[config.mk]
export PLATFORM = asap7
export DESIGN_NAME = gpio_in_conditioner_flat
export DESIGN_NICKNAME = d
export VERILOG_FILES = /design/src/rtl/gpio_cond_pkg.sv /design/src/rtl/gpio_in_conditioner_if.sv /design/src/rtl/gpio_in_debounce_bit.sv /design/src/rtl/gpio_in_conditioner.sv /design/src/flat_wrapper.sv
export SDC_FILE = /design/constraint.sdc
export NUM_CORES = 1
export LEC_CHECK = 0
export BUFFER_PORTS_ARGS = -buffer_cell BUFx4_ASAP7_75t_R
export CORE_ASPECT_RATIO = 0.75
export CORE_MARGIN = 2
export CORE_UTILIZATION = 60
export CORNER = BC
export DETAILED_ROUTE_END_ITERATION = 8
export PLACE_DENSITY = 0.82
export SKIP_CTS_REPAIR_TIMING = 1
export SYNTH_ARGS = -nofsm -noshare
export SYNTH_HDL_FRONTEND = slang
export SYNTH_SLANG_ARGS = --single-unit
export TNS_END_PERCENT = 50
[constraint.sdc]
# times in ps, capacitances in fF
create_clock -name PCLK -period 295 [get_ports PCLK]
set_input_delay 0 -clock PCLK [delete_from_list [all_inputs] [get_ports PCLK]]
set_output_delay 0 -clock PCLK [all_outputs]
set_load 5 [all_outputs]
[src/rtl/gpio_cond_pkg.sv]
// Shared constants and parameter-legality helpers for the GPIO input conditioner.
package gpio_cond_pkg;

  localparam int unsigned GPIO_COND_MAX_IO   = 32;
  localparam int unsigned GPIO_COND_MIN_SYNC = 2;
  localparam int unsigned GPIO_COND_MAX_SYNC = 3;

  function automatic bit gpio_cond_io_ok(input int unsigned io_num);
    return (io_num >= 1) && (io_num <= GPIO_COND_MAX_IO);
  endfunction

  function automatic bit gpio_cond_sync_ok(input int unsigned sync_stages);
    return (sync_stages >= GPIO_COND_MIN_SYNC) && (sync_stages <= GPIO_COND_MAX_SYNC);
  endfunction

endpackage

[src/rtl/gpio_in_conditioner_if.sv]
// Pad-side inputs and CoreGPIO-side outputs of the input conditioner.
interface gpio_in_conditioner_if #(
  parameter int unsigned IO_NUM       = 8,
  parameter int unsigned DB_CNT_WIDTH = 4
);
  logic [IO_NUM-1:0]       PAD_IN;
  logic [DB_CNT_WIDTH-1:0] DB_LIMIT;
  logic [IO_NUM-1:0]       GPIO_IN;
  logic [IO_NUM-1:0]       RISE;
  logic [IO_NUM-1:0]       FALL;
  logic                    CHANGE;

  modport master (
    output PAD_IN, DB_LIMIT,
    input  GPIO_IN, RISE, FALL, CHANGE
  );

  modport slave (
    input  PAD_IN, DB_LIMIT,
    output GPIO_IN, RISE, FALL, CHANGE
  );
endinterface

[src/rtl/gpio_in_debounce_bit.sv]
// One conditioned bit: synchroniser chain, run-length debounce counter,
// filtered level and registered rise/fall event flops.
module gpio_in_debounce_bit #(
  parameter int unsigned SYNC_STAGES  = 2,
  parameter int unsigned DB_CNT_WIDTH = 4
) (
  input  logic                    clk,
  input  logic                    rst_n,
  input  logic                    pad_in,
  input  logic [DB_CNT_WIDTH-1:0] db_limit,
  output logic                    filt_o,
  output logic                    rise_o,
  output logic                    fall_o
);

  logic [SYNC_STAGES-1:0]  sync_q, sync_d;
  logic [DB_CNT_WIDTH-1:0] cnt_q, cnt_d;
  logic                    filt_q, filt_d;
  logic                    rise_q, rise_d;
  logic                    fall_q, fall_d;
  logic                    s;

  assign s = sync_q[SYNC_STAGES-1];

  always_comb begin
    sync_d = {sync_q[SYNC_STAGES-2:0], pad_in};
    filt_d = filt_q;
    cnt_d  = cnt_q;
    rise_d = 1'b0;
    fall_d = 1'b0;
    // >= rather than == so a lowered limit mid-run still terminates the count
    if (s == filt_q) begin
      cnt_d = '0;
    end else if (cnt_q >= db_limit) begin
      filt_d = s;
      cnt_d  = '0;
      rise_d = s;
      fall_d = ~s;
    end else begin
      cnt_d = cnt_q + 1'b1;
    end
  end

  always_ff @(posedge clk or negedge rst_n) begin
    if (!rst_n) begin
      sync_q <= '0;
      cnt_q  <= '0;
      filt_q <= 1'b0;
      rise_q <= 1'b0;
      fall_q <= 1'b0;
    end else begin
      sync_q <= sync_d;
      cnt_q  <= cnt_d;
      filt_q <= filt_d;
      rise_q <= rise_d;
      fall_q <= fall_d;
    end
  end

  assign filt_o = filt_q;
  assign rise_o = rise_q;
  assign fall_o = fall_q;

endmodule

[src/rtl/gpio_in_conditioner.sv]
// Per-bit pad synchroniser and debouncer feeding CoreGPIO GPIO_IN, with
// one-cycle rise/fall events and a combined CHANGE flag.
module gpio_in_conditioner
  import gpio_cond_pkg::*;
#(
  parameter int unsigned IO_NUM       = 8,
  parameter int unsigned SYNC_STAGES  = 2,
  parameter int unsigned DB_CNT_WIDTH = 4
) (
  input  logic                  PCLK,
  input  logic                  PRESETN,
  gpio_in_conditioner_if.slave  bus
);

  if (!gpio_cond_io_ok(IO_NUM)) begin : g_bad_io_num
    $error("gpio_in_conditioner: IO_NUM %0d outside 1..%0d", IO_NUM, GPIO_COND_MAX_IO);
  end
  if (!gpio_cond_sync_ok(SYNC_STAGES)) begin : g_bad_sync
    $error("gpio_in_conditioner: SYNC_STAGES %0d must be 2 or 3", SYNC_STAGES);
  end

  logic [IO_NUM-1:0] filt_w;
  logic [IO_NUM-1:0] rise_w;
  logic [IO_NUM-1:0] fall_w;

  for (genvar i = 0; i < IO_NUM; i++) begin : g_bit
    gpio_in_debounce_bit #(
      .SYNC_STAGES  (SYNC_STAGES),
      .DB_CNT_WIDTH (DB_CNT_WIDTH)
    ) u_bit (
      .clk      (PCLK),
      .rst_n    (PRESETN),
      .pad_in   (bus.PAD_IN[i]),
      .db_limit (bus.DB_LIMIT),
      .filt_o   (filt_w[i]),
      .rise_o   (rise_w[i]),
      .fall_o   (fall_w[i])
    );
  end

  assign bus.GPIO_IN = filt_w;
  assign bus.RISE    = rise_w;
  assign bus.FALL    = fall_w;
  assign bus.CHANGE  = |(rise_w | fall_w);

endmodule

[src/flat_wrapper.sv]
// flat-port wrapper written by rule: the top's interface ports become plain ports
module gpio_in_conditioner_flat import gpio_cond_pkg::*;
#(
  parameter int unsigned IO_NUM       = 8,
  parameter int unsigned SYNC_STAGES  = 2,
  parameter int unsigned DB_CNT_WIDTH = 4
)
  (PCLK, PRESETN, bus_PAD_IN, bus_DB_LIMIT, bus_GPIO_IN, bus_RISE, bus_FALL, bus_CHANGE);
  gpio_in_conditioner_if #(.IO_NUM(IO_NUM), .DB_CNT_WIDTH(DB_CNT_WIDTH)) bus_i ();
  input  logic PCLK;
  input  logic PRESETN;
  input wire logic [$bits(bus_i.PAD_IN)-1:0] bus_PAD_IN;
  input wire logic [$bits(bus_i.DB_LIMIT)-1:0] bus_DB_LIMIT;
  output wire logic [$bits(bus_i.GPIO_IN)-1:0] bus_GPIO_IN;
  output wire logic [$bits(bus_i.RISE)-1:0] bus_RISE;
  output wire logic [$bits(bus_i.FALL)-1:0] bus_FALL;
  output wire logic [$bits(bus_i.CHANGE)-1:0] bus_CHANGE;
  assign bus_i.PAD_IN = bus_PAD_IN;
  assign bus_i.DB_LIMIT = bus_DB_LIMIT;
  assign bus_GPIO_IN = bus_i.GPIO_IN;
  assign bus_RISE = bus_i.RISE;
  assign bus_FALL = bus_i.FALL;
  assign bus_CHANGE = bus_i.CHANGE;
  gpio_in_conditioner #(.IO_NUM(IO_NUM), .SYNC_STAGES(SYNC_STAGES), .DB_CNT_WIDTH(DB_CNT_WIDTH)) u_core (.PCLK(PCLK), .PRESETN(PRESETN), .bus(bus_i));
endmodule
Word-level counts from Yosys, hierarchy flattened
Index checks and enable logic that the tools add are counted.

Multiplexer cells: 48. Magnitude comparators: 8. Equality and inequality tests: 8. Add/sub/neg operators: 8. Reductions and logical operators: 9. Bitwise operators: 17.

Operator list (count): $mux W4 (16); $add A4 B1 Y4 const B (8); $ge A4 B4 Y1 (8); $mux W1 (32); $not A1 Y1 (16); $reduce_and A2 Y1 (8); $eq A1 B1 Y1 (8); $or A8 B8 Y8 (1); $reduce_or A8 Y1 (1).

Register bits after elaboration: 72. Logic and storage cells: 138. Output and inout port bits: 25. Bits of input ports: 14.

Logic depth before layout (Yosys ltp)
Gate-level depths: netlist (run 1).

Depth after elaboration: 3. Gate-level depth with buffers: 6. Depth with buffers taken out: 4.

Hierarchy
From an unflattened synthesis (run 1), not the netlist that was laid out.

Cell total of the unflattened synthesis: 309. Area, all modules: 51.030 um2.

By module, submodules not included: gpio_in_debounce_bit (area each 6.313 um2, times used 8, cells each 38); gpio_in_conditioner (area each 0.525 um2, times used 1, cells each 5).

Worst setup path after synthesis (run 1)
No wires, ideal clock.

Path kind: register to register. Start point: reg u_core.g_bit[5].u_bit.cnt_q[0]. End point: reg u_core.g_bit[5].u_bit.cnt_q[2]. Period minus slack after synthesis: 150.2 ps. Cell stages (with the launch flop): 5. Data arrival time: 135.3 ps. Slack: 144.8 ps. Path through: DFFASRHQNx1 > AND3x1 > OR3x1 > OA21x2 > AND4x2.

Longest elaborated chain between the ends: 3.

RTL lines: start: declaration (RTL line gpio_in_debounce_bit.sv:17) `logic [DB_CNT_WIDTH-1:0] cnt_q, cnt_d;`; start signal: assignment (RTL line gpio_in_debounce_bit.sv:53) `cnt_q <= cnt_d;`; $add A4 B1 Y4 / $ge A4 B4 Y1 (equally long branches) (RTL line gpio_in_debounce_bit.sv:40, gpio_in_debounce_bit.sv:34); $mux W4 * (RTL line gpio_in_debounce_bit.sv:34) `end else if (cnt_q >= db_limit) begin`; $mux W4 * (RTL line gpio_in_debounce_bit.sv:32) `if (s == filt_q) begin`; named net u_core.g_bit[5].u_bit.cnt_d[2] (RTL line gpio_in_debounce_bit.sv:17).

Mark *: on every way through the listed nets, which the timed path passes. The rest lies on a longest branch. A chain may end at the register's enable or synchronous reset.

Worst setup path after layout (run 1)
Start point: reg u_core.g_bit[2].u_bit.rise_q. End point: out bus_CHANGE.

Longest elaborated chain between the ends: 2.

RTL lines: start: declaration (RTL line gpio_in_debounce_bit.sv:19) `logic rise_q, rise_d;`; start signal: assignment (RTL line gpio_in_debounce_bit.sv:55) `rise_q <= rise_d;`; $or A8 B8 Y8 (RTL line gpio_in_conditioner.sv:44) `assign bus.CHANGE = |(rise_w | fall_w);`; $reduce_or A8 Y1 (RTL line gpio_in_conditioner.sv:44); end: declaration (RTL line flat_wrapper.sv:17) `output wire logic [$bits(bus_i.CHANGE)-1:0] bus_CHANGE;`.

No other way between the ends.

==> flow_metrics.py, run 1 <==
metrics = {
    "sta": {
        "drv_slew": 0,
        "finalSetupViolations": 0,
        "period_needed_ps": 180,
        "tightest_slew_ps": 134,
        "rsz0062_at_grt": "false",
        "finalClockSkew_ps": 3.53,
        "post-route-period-util": 0.609,
        "fin_ws_ps": 115,
        "final_hold_viol_count": 0,
        "hold_ws_ps": 0.717,
        "relSlewSlack": 0.580,
        "fmax_mhz": 5570,
        "setup_tns_ps": 0,
    },
    "synthesis": {
        "netlist_instances": 331,
        "synth.distinct_cells": 24,
        "synth-seq-cells": 72,
        "avgSynthCellArea_um2": 0.160,
        "netlist_area_um2": 52.9,
        "ys_seq_area_frac": 0.516,
        "yosysWarnings": 1,
    },
    "cells_and_area": {
        "area_delta_synth_final_pct": 20.7,
        "antenna_cells": 0,
        "most-common-layout-cells": "72 x DFFASRHQNx1, 72 x TIEHIx1, 48 x AND3x1, 47 x BUFx4, 40 x INVx1",
        "num-nets-final": 475,
        "drive_gt1_frac": 0.380,
    },
    "global_routing": {
        "grt_overflow": 0,
        "grt_pass1_vias": 2952,
        "grtUsageTotal": 0.0567,
        "grt_first_pass_wirelength_um": 1360,
        "grt_max_degree": 73,
    },
    "drt": {
        "ant_nets": 0,
        "viasPerCell": 6.35,
        "initialDrtViolationCount": 95,
        "drc": 0,
        "wl_per_cell_um": 1.68,
        "firstDrtPassIters": 3,
        "via_count": 3329,
        "drt_wl_total_um": 881,
    },
    "floorplan": {
        "die_x_um": 14.8,
        "rows": 29,
        "ios": 39,
        "core_um2": 84.1,
        "die_area_um2": 180,
        "chipHeight_um": 12.1,
        "start_util": 0.628,
    },
    "cts": {
        "clk_pin_slew_ps": 18,
        "clock_latency_ps": 47,
        "htree_levels": 3,
        "clk_path_buf_depth": 2,
        "root_buffer": "BUFx4",
        "cts.sinks": 72,
        "cts_made_buffers": 9,
        "cts_tree": "built",
    },
    "place": {
        "gp_congestion": 0.539,
        "dp_worst_setup_slack_ps": 138,
        "io_buffer_count": 38,
        "place_hpwl_um": 591,
    },
    "critical_path": {
        "cp.required_ps": 295,
        "critPathMaxStageDelay_ps": 46,
        "crit_fanout": 2,
        "cp_cell_sequence": "AND4x1 -> AND5x1 -> NAND2x1 -> BUFx4",
        "arrival_ps": 180,
        "start_kind": "register",
        "crit_path_end_kind": "primary output",
        "slowest_stage": "DFFASRHQNx1",
        "ff2ff_path_depth": 4,
        "worst-setup-path-type": "register to primary output",
    },
    "power": {
        "vdd_drop_max_v": 0.00747,
        "power_density_mw_per_mm2": 19900,
        "p_total_uw": 1270,
        "power.leakage_uw": 0.0323,
    },
    "hold_path": {
        "hold_class": "primary input to register",
        "holdPathStages": 4,
    },
    "status": {
        "run_status": "finished clean",
    },
    "job": {
        "drv_cap": 0,
    },
}
==> cells by family (layout without fill, tap and decap cells) <==
family / Yosys count / count (layout) / share of synthesized area
AOI/OAI and AO/OA: 48 / 48 / 0.0993
xor gates and xnor gates: 40 / 40 / 0.122
adders and majority gates: 8 / 8 / 0.0199
buffers and inverters: 69 / 133 / 0.0811
DFF: 72 / 72 / 0.516
other: 1 / 72 / 0.000828
and+or+nand+nor: 93 / 93 / 0.160
==> worst max-delay path, delay by kind of cell (launching register included) <==
kind                   cells  cell delay (ps)
buffers and inverters      1               22
flip-flops                 1               46
AND/OR/NAND/NOR            3               65
==> through the flow <==
stage	util	area (um2)	std cells
after global routing	0.758	63.8	524
after detailed placement	0.701	59.0	469
final	0.758	63.8	524
after global placement	0.701	59.0	469
after CTS	0.725	61.0	485
after floorplan	-	56.0	402
==> worst paths after layout <==
kind | start | end | slack (ps)
worst max-delay path | u_core.g_bit[2].u_bit.rise_o$_DFF_PN0_ | bus_CHANGE | 115
worst min-delay path | bus_DB_LIMIT[1] | u_core.g_bit[0].u_bit.filt_o$_DFFE_PN0P_ | 0.7
worst max register to register | u_core.g_bit[5].u_bit.cnt_q[0]$_DFF_PN0_ | u_core.g_bit[5].u_bit.cnt_q[2]$_DFF_PN0_ | 134
worst min register to register | u_core.g_bit[0].u_bit.sync_q[0]$_DFF_PN0_ | u_core.g_bit[0].u_bit.sync_q[1]$_DFF_PN0_ | 29
max in group asynchronous | PRESETN | u_core.g_bit[0].u_bit.sync_q[0]$_DFF_PN0_ | 212
min in group asynchronous | PRESETN | u_core.g_bit[4].u_bit.cnt_q[3]$_DFF_PN0_ | 6
==> layer usage <==
layer / global-route usage / routed length (um) / up-vias
M4: 0.0196 / 72 / 40
M3: 0.121 / 486 / 162
M2: 0.117 / 294 / 1866
M6: 0 / 0 / 0
M1: - / - / 1261
M7: 0 / 0 / -
M5: 0.0187 / 27 / 0
==> synthesized netlist by cell type <==
master / number / area (um2)
AND4x2: 8 / 0.933
BUFx2: 24 / 1.75
OAI21x1: 16 / 1.87
AO21x1: 8 / 0.700
MAJx2: 8 / 1.05
INVx1: 40 / 1.75
AND5x1: 2 / 0.233
DFFASRHQNx1: 72 / 27.3
TIEHIx1: 1 / 0.0437
XNOR2x1: 4 / 0.700
BUFx12f: 1 / 0.262
OA21x2: 8 / 0.816
OR2x2: 8 / 0.700
BUFx6f: 3 / 0.437
AND3x1: 48 / 4.20
XOR2x2: 24 / 3.85
OR3x1: 16 / 1.40
NAND2x1: 1 / 0.0875
AND2x2: 8 / 0.700
XNOR2x2: 12 / 1.92
OA211x2: 8 / 0.933
BUFx3: 1 / 0.0875
AOI21x1: 8 / 0.933
AND4x1: 2 / 0.204
==> registers in the layout, indices dropped and copies added (netlist names) <==
signal,cells
u_core.g_bit.u_bit.cnt_q,32
u_core.g_bit.u_bit.fall_o,8
u_core.g_bit.u_bit.filt_o,8
u_core.g_bit.u_bit.rise_o,8
u_core.g_bit.u_bit.sync_q,16
==> area by class of cell <==
type | instances | area, um2
clock inverter | 3 | 0.248
fill | 434 | 20.3
inverter | 40 | 1.75
tie | 72 | 3.15
multi-input combinational | 189 | 21.2
timing repair buffer | 77 | 6.72
tap | 58 | 1.69
sequential | 72 | 27.3
clock buffer | 13 | 1.74
==> power breakdown <==
group / total [uW] / switching [uW] / internal [uW] / leakage, uW
sequential: 482 / 104 / 378 / 0.00786
combinational: 502 / 222 / 279 / 0.0228
clock: 287 / 133 / 154 / 0.00163
total: 1270 / 459 / 811 / 0.0323
No activity file was read; power rests on OpenSTA's default activity.
==> run 2, diff against run 1 <==
--- a/config.mk
+++ b/config.mk
@@ -8,10 +8,10 @@
 export BUFFER_PORTS_ARGS = -buffer_cell BUFx4_ASAP7_75t_R
 export CORE_ASPECT_RATIO = 0.75
 export CORE_MARGIN = 2
-export CORE_UTILIZATION = 60
+export CORE_UTILIZATION = 54
 export CORNER = BC
 export DETAILED_ROUTE_END_ITERATION = 8
-export PLACE_DENSITY = 0.82
+export PLACE_DENSITY = 0.78
 export SKIP_CTS_REPAIR_TIMING = 1
 export SYNTH_ARGS = -nofsm -noshare
 export SYNTH_HDL_FRONTEND = slang
==> constraint.sdc (replaced) <==
# times in ps, capacitances in fF
create_clock -name PCLK -period 150 [get_ports PCLK]
set_input_delay 0 -clock PCLK [delete_from_list [all_inputs] [get_ports PCLK]]
set_output_delay 0 -clock PCLK [all_outputs]
set_load 5 [all_outputs]
==> run 2 against run 1 <==
  * The flow now finishes with violations (negative setup slack)
  * Routed wire length increased by 5.3%
  * Register-to-register slack worse by 140 ps
  * Final cell count rose by 7.4%
  * Hold slack worse by 0.42 ps
  * Count of clock-buffer cells in the layout unchanged
  * Worst setup slack worse by 140 ps
  * Sequential cell count is the same
  * Core utilization shrank 5.3 points
  * Combinational power grew 140%
  * Critical path depth is the same
  * Non-clock buffer count grew 38
  * Critical path type unchanged
  * Highest routed layer unchanged
==> flow_metrics.py, run 2 (same netlist as run 1, synthesis figures left out) <==
metrics = {
    "cts": {
        "cts.sinks": 72,
        "root_buffer": "BUFx4",
        "clk_pin_slew_ps": 16,
        "htree_levels": 3,
        "cts_made_buffers": 9,
        "clock_latency_ps": 46,
        "cts_tree": "built",
        "clk_path_buf_depth": 2,
    },
    "sta": {
        "period_needed_ps": 172,
        "fmax_mhz": 5820,
        "fin_ws_ps": -22.0,
        "tightest_slew_ps": 112,
        "rsz0062_at_grt": "true",
        "finalClockSkew_ps": 3.05,
        "finalSetupViolations": 18,
        "final_hold_viol_count": 0,
        "relSlewSlack": 0.651,
        "drv_slew": 0,
        "post-route-period-util": 1.15,
    },
    "global_routing": {
        "grt_max_degree": 73,
        "grtUsageTotal": 0.0568,
        "grt_first_pass_wirelength_um": 1450,
        "grt_pass1_vias": 3061,
        "grt_overflow": 0,
    },
    "critical_path": {
        "arrival_ps": 172,
        "crit_path_end_kind": "primary output",
        "start_kind": "register",
        "worst-setup-path-type": "register to primary output",
        "reg2reg_setup_slack_ps": -3,
        "reg2reg_from": "u_core.g_bit[0].u_bit.cnt_q[3]$_DFF_PN0_",
        "cp_cell_sequence": "AND4x1 -> AND5x1 -> NAND2x1 -> BUFx6f",
        "r2r_end": "u_core.g_bit[0].u_bit.cnt_q[2]$_DFF_PN0_",
        "crit_family": "simple AND/OR/NAND/NOR gates",
        "critical_path_buf_inv_count": 1,
        "ff2ff_path_depth": 4,
        "crit_fanout": 2,
        "cp.required_ps": 150,
        "slowest_stage": "DFFASRHQNx1",
        "critPathMaxStageDelay_ps": 46,
    },
    "cells_and_area": {
        "largest_reg_flops": 32,
        "area_delta_synth_final_pct": 26.7,
        "finalNonFillerCells": 563,
        "reg_top3": "u_core.g_bit.u_bit.cnt_q: 32 flops, u_core.g_bit.u_bit.sync_q: 16 flops",
        "num-nets-final": 513,
        "fillers": 491,
        "most-common-layout-cells": "72 x DFFASRHQNx1, 72 x TIEHIx1, 48 x AND3x1, 46 x BUFx4, 40 x INVx1",
        "drive_gt1_frac": 0.423,
        "antenna_cells": 0,
        "regMostFlops": "u_core.g_bit.u_bit.cnt_q",
    },
    "power": {
        "power_frac_comb": 0.463,
        "p_int_uw": 1680,
        "power_frac_clock": 0.190,
        "power_density_mw_per_mm2": 38700,
        "switching_share": 0.351,
        "vdd_drop_max_v": 0.00833,
        "power.leakage_uw": 0.0366,
        "p_sw_uw": 909,
        "p_seq_frac": 0.347,
    },
    "place": {
        "gp_congestion": 0.521,
        "dp_worst_setup_slack_ps": -2.76,
        "io_buffer_count": 38,
        "dp_cells": 502,
        "place_hpwl_um": 656,
    },
    "drt": {
        "firstDrtPassIters": 4,
        "drc": 0,
        "drt_wl_total_um": 928,
        "viasPerCell": 6.14,
        "via_count": 3459,
        "ant_nets": 0,
        "initialDrtViolationCount": 125,
        "wl_per_cell_um": 1.65,
    },
    "floorplan": {
        "chipHeight_um": 12.6,
        "start_util": 0.557,
        "die_x_um": 15.4,
        "die_area_um2": 194,
        "rows": 31,
        "core_um2": 94.9,
        "ios": 39,
    },
    "hold_path": {
        "holdPathStages": 4,
        "min_from": "bus_DB_LIMIT[1]",
        "whs_endpoint": "u_core.g_bit[6].u_bit.filt_o$_DFFE_PN0P_",
        "hold_class": "primary input to register",
    },
    "job": {
        "drv_cap": 0,
    },
    "status": {
        "violations": "negative setup slack",
        "run_status": "complete, but fails checks",
    },
}
==> run 2: cell types whose count changed in the layout (fill, tap and decap cells not counted), sizes merged <==
cell	before	now
BUF	90	128
INV	43	40
==> run 2: layer usage <==
metal  up-vias  wire length (um)  track usage
M5           0                37       0.0184
M6           0                 0            0
M4          43                61       0.0223
M1        1334                 -            -
M7           -                 0            0
M2        1934               329        0.116
M3         148               500        0.119
==> run 2: worst max path at each step <==
stage	from	end	slack [ps]	cells after the start
finish	u_core.g_bit[7].u_bit.rise_o$_DFF_PN0_	bus_CHANGE	-22	4
global route	u_core.g_bit[5].u_bit.rise_o$_DFF_PN0_	bus_CHANGE	-29	4
CTS	u_core.g_bit[5].u_bit.rise_o$_DFF_PN0_	bus_CHANGE	-31	4
detailed placement	u_core.g_bit[7].u_bit.cnt_q[0]$_DFF_PN0_	u_core.g_bit[7].u_bit.cnt_q[2]$_DFF_PN0_	-3	4
global placement	u_core.g_bit[0].u_bit.cnt_q[0]$_DFF_PN0_	u_core.g_bit[0].u_bit.cnt_q[2]$_DFF_PN0_	-0.3	4
floorplan	u_core.g_bit[3].u_bit.cnt_q[0]$_DFF_PN0_	u_core.g_bit[3].u_bit.cnt_q[2]$_DFF_PN0_	0.6	4
==> run 2: worst reg2reg max path, delay by kind of cell (launching register included) <==
family	cells	stage delay (ps)
compound gates	1	21
flops	1	54
simple gates	2	44
xor+xnor	1	20
==> run 2: stage by stage <==
step / total power, uW / setup TNS [ps] / cell area [um2] / hold WS (ps) / util
global route: 2670 / -140 / 67.0 / 0.408 / 0.705
global placement: 2010 / -0.426 / 61.6 / 6.26 / 0.649
floorplan: 1780 / 0 / 56.0 / -16.9 / -
finish: 2590 / -43.0 / 67.0 / 0.297 / 0.705
CTS: 2520 / -57.0 / 63.3 / -44.5 / 0.667
detailed placement: 2030 / -6.28 / 61.6 / 6.32 / 0.649
==> run 2: area by class of cell <==
cell class / count / area [um2] / area share
inverters: 40 / 1.75 / 0.0261
multi-input cells: 189 / 21.2 / 0.317
repair buffers: 115 / 10.1 / 0.151
flip-flops and latches: 72 / 27.3 / 0.408
tie cells: 72 / 3.15 / 0.0470
well taps: 62 / 1.81 / 0.0270
clock buffers: 13 / 1.62 / 0.0242
==> run 2: power groups by stage <==
stage | Combinational (uW) | Sequential (uW) | Clock [uW]
6_report | 1200 | 899 | 493
4_1_cts | 1120 | 905 | 497
3_3_place_gp | 1100 | 914 | 0
3_5_place_dp | 1110 | 919 | 0
2_1_floorplan | 841 | 936 | 0
5_1_grt | 1250 | 907 | 519
==> run 3, diff against run 2 <==
--- a/config.mk
+++ b/config.mk
@@ -8,10 +8,9 @@
 export BUFFER_PORTS_ARGS = -buffer_cell BUFx4_ASAP7_75t_R
 export CORE_ASPECT_RATIO = 0.75
 export CORE_MARGIN = 2
-export CORE_UTILIZATION = 54
+export CORE_UTILIZATION = 32
 export CORNER = BC
 export DETAILED_ROUTE_END_ITERATION = 8
-export PLACE_DENSITY = 0.78
 export SKIP_CTS_REPAIR_TIMING = 1
 export SYNTH_ARGS = -nofsm -noshare
 export SYNTH_HDL_FRONTEND = slang
==> constraint.sdc (replaced) <==
# times in ps, capacitances in fF
create_clock -name PCLK -period 150 [get_ports PCLK]
set_input_delay 30 -clock PCLK [delete_from_list [all_inputs] [get_ports PCLK]]
set_output_delay 30 -clock PCLK [all_outputs]
set_load 5 [all_outputs]
==> run 3 against run 2 <==
  * The flow still finishes with violations (negative setup slack)
  * Design area grew 5.9%
  * Routed wire length rose by 1.6%
  * Clock skew fell by 0.28 ps
  * First-iteration DRC count is 66% lower
  * Via count grew 1.8%
  * Sequential power shrank 2%
==> flow_metrics.py, run 3 (same netlist as run 1, synthesis figures left out) <==
metrics = {
    "drt": {
        "ant_nets": 0,
        "wl_m3_um": 489,
        "via_count": 3522,
        "initialDrtViolationCount": 43,
        "wl_per_cell_um": 1.58,
        "viasPerCell": 5.90,
        "drt_wl_total_um": 943,
        "drc": 0,
        "firstDrtPassIters": 4,
        "wl_m2_um": 367,
        "m4_length_um": 61,
    },
    "sta": {
        "fin_ws_ps": -50.9,
        "tightest_slew_ps": 65.3,
        "final_hold_viol_count": 0,
        "finalClockSkew_ps": 2.77,
        "rsz0062_at_grt": "true",
        "hold_ws_ps": 4.03,
        "period_needed_ps": 201,
        "post-route-period-util": 1.34,
        "drv_slew": 0,
        "finalSetupViolations": 28,
        "fmax_mhz": 4980,
        "relSlewSlack": 0.796,
    },
    "cts": {
        "cts_tree": "built",
        "cts.sinks": 72,
        "htree_levels": 3,
        "root_buffer": "BUFx4",
        "clk_path_buf_depth": 2,
        "clock_latency_ps": 47,
        "cts_made_buffers": 9,
        "clk_pin_slew_ps": 16,
    },
    "critical_path": {
        "cp.required_ps": 120,
        "start_kind": "register",
        "crit_path_end_kind": "primary output",
        "crit_fanout": 2,
        "arrival_ps": 171,
        "worst-setup-path-type": "register to primary output",
    },
    "cells_and_area": {
        "largest_reg_flops": 32,
        "fillers": 789,
        "most-common-layout-cells": "72 x DFFASRHQNx1, 72 x TIEHIx1, 69 x BUFx3, 48 x AND3x1",
        "num-nets-final": 527,
        "antenna_cells": 0,
        "drive_gt1_frac": 0.464,
        "post-route-util": 0.446,
        "area_delta_synth_final_pct": 34.2,
        "regMostFlops": "u_core.g_bit.u_bit.cnt_q",
        "reg_top3": "u_core.g_bit.u_bit.cnt_q: 32 flops, u_core.g_bit.u_bit.sync_q: 16 flops",
    },
    "global_routing": {
        "grt_overflow": 0,
        "grt_pass1_vias": 3062,
        "grtUsageTotal": 0.0406,
        "grt_first_pass_wirelength_um": 1480,
        "grt_max_degree": 32,
    },
    "place": {
        "io_buffer_count": 38,
        "place_hpwl_um": 709,
        "dp_worst_setup_slack_ps": -15.1,
        "gp_congestion": 0.542,
    },
    "floorplan": {
        "core_um2": 159,
        "die_area_um2": 285,
        "start_util": 0.332,
        "chipHeight_um": 15.1,
        "ios": 39,
        "rows": 40,
        "die_x_um": 18.8,
    },
    "job": {
        "drv_cap": 0,
    },
    "status": {
        "run_status": "complete, but fails checks",
        "violations": "negative setup slack",
    },
    "power": {
        "vdd_drop_max_v": 0.00944,
        "power.leakage_uw": 0.0418,
        "power_density_mw_per_mm2": 39800,
    },
    "hold_path": {
        "hold_class": "primary input to async pin",
    },
}
[run 3: cell types whose count changed in the layout (fill, tap and decap cells not counted)]
cell / change
BUFx3: +30
BUFx6f: +28
BUFx4: -24
BUFx2: -19
INVx1: -11
INVx2: +11
BUFx12: +3
BUFx8: -3
AND5x1: -1
AND5x2: +1
INVx3: +1
[run 3: where the power goes]
group | switching, uW | internal [uW] | total [uW]
Sequential | 142 | 743 | 885
Clock | 245 | 318 | 564
Combinational | 572 | 805 | 1380
Total | 960 | 1870 | 2830
[run 3: per-layer routing]
layer  track usage  share of wire
M7               0              0
M6               0              0
M5          0.0104          0.025
M4          0.0199          0.065
M3          0.0795           0.52
M2          0.0883           0.39
[run 3: worst max-delay path, stage by stage (launching register included)]
cell and delay (ps):
DFFASRHQNx1 46, AND4x1 27, AND5x2 26, NAND2x1 9
BUFx6f 15
[run 3: cell type report]
| type | instances | area [um2] | share of cell area |
|---|---|---|---|
| Clock buffer | 14 | 1.87 | 0.0263 |
| Clock inverter | 1 | 0.0729 | 0.00103 |
| Timing Repair Buffer | 129 | 12.9 | 0.182 |
| Inverter | 40 | 1.91 | 0.0269 |
| Tap cell | 80 | 2.33 | 0.0329 |
| Tie cell | 72 | 3.15 | 0.0444 |
| Multi-Input combinational cell | 189 | 21.4 | 0.302 |
| Sequential cell | 72 | 27.3 | 0.385 |
[run 3: worst paths after layout]
check                                                            end  slack (ps)                                      start  cells after the start
hold / removal                u_core.g_bit[7].u_bit.fall_o$_DFF_PN0_           4                                    PRESETN                      2
min in group PCLK          u_core.g_bit[1].u_bit.sync_q[0]$_DFF_PN0_           9                              bus_PAD_IN[1]                      3
setup reg to reg              u_core.g_bit[6].u_bit.rise_o$_DFF_PN0_          -2   u_core.g_bit[6].u_bit.cnt_q[2]$_DFF_PN0_                      4
setup / recovery                                          bus_CHANGE         -51     u_core.g_bit[5].u_bit.rise_o$_DFF_PN0_                      4
max in group asynchronous   u_core.g_bit[4].u_bit.cnt_q[1]$_DFF_PN0_          97                                    PRESETN                      3
hold reg to reg            u_core.g_bit[0].u_bit.sync_q[1]$_DFF_PN0_          29  u_core.g_bit[0].u_bit.sync_q[0]$_DFF_PN0_                      1
[run 3: stage by stage]
stage	power (uW)	setup TNS, ps	instances	instance area [um2]
global route	2920	-361	597	70.9
finish	2830	-154	597	70.9
global placement	2060	-580	542	64.3
CTS	2630	-368	557	66.3
detailed placement	2070	-596	542	64.3
floorplan	1780	0	402	56.3
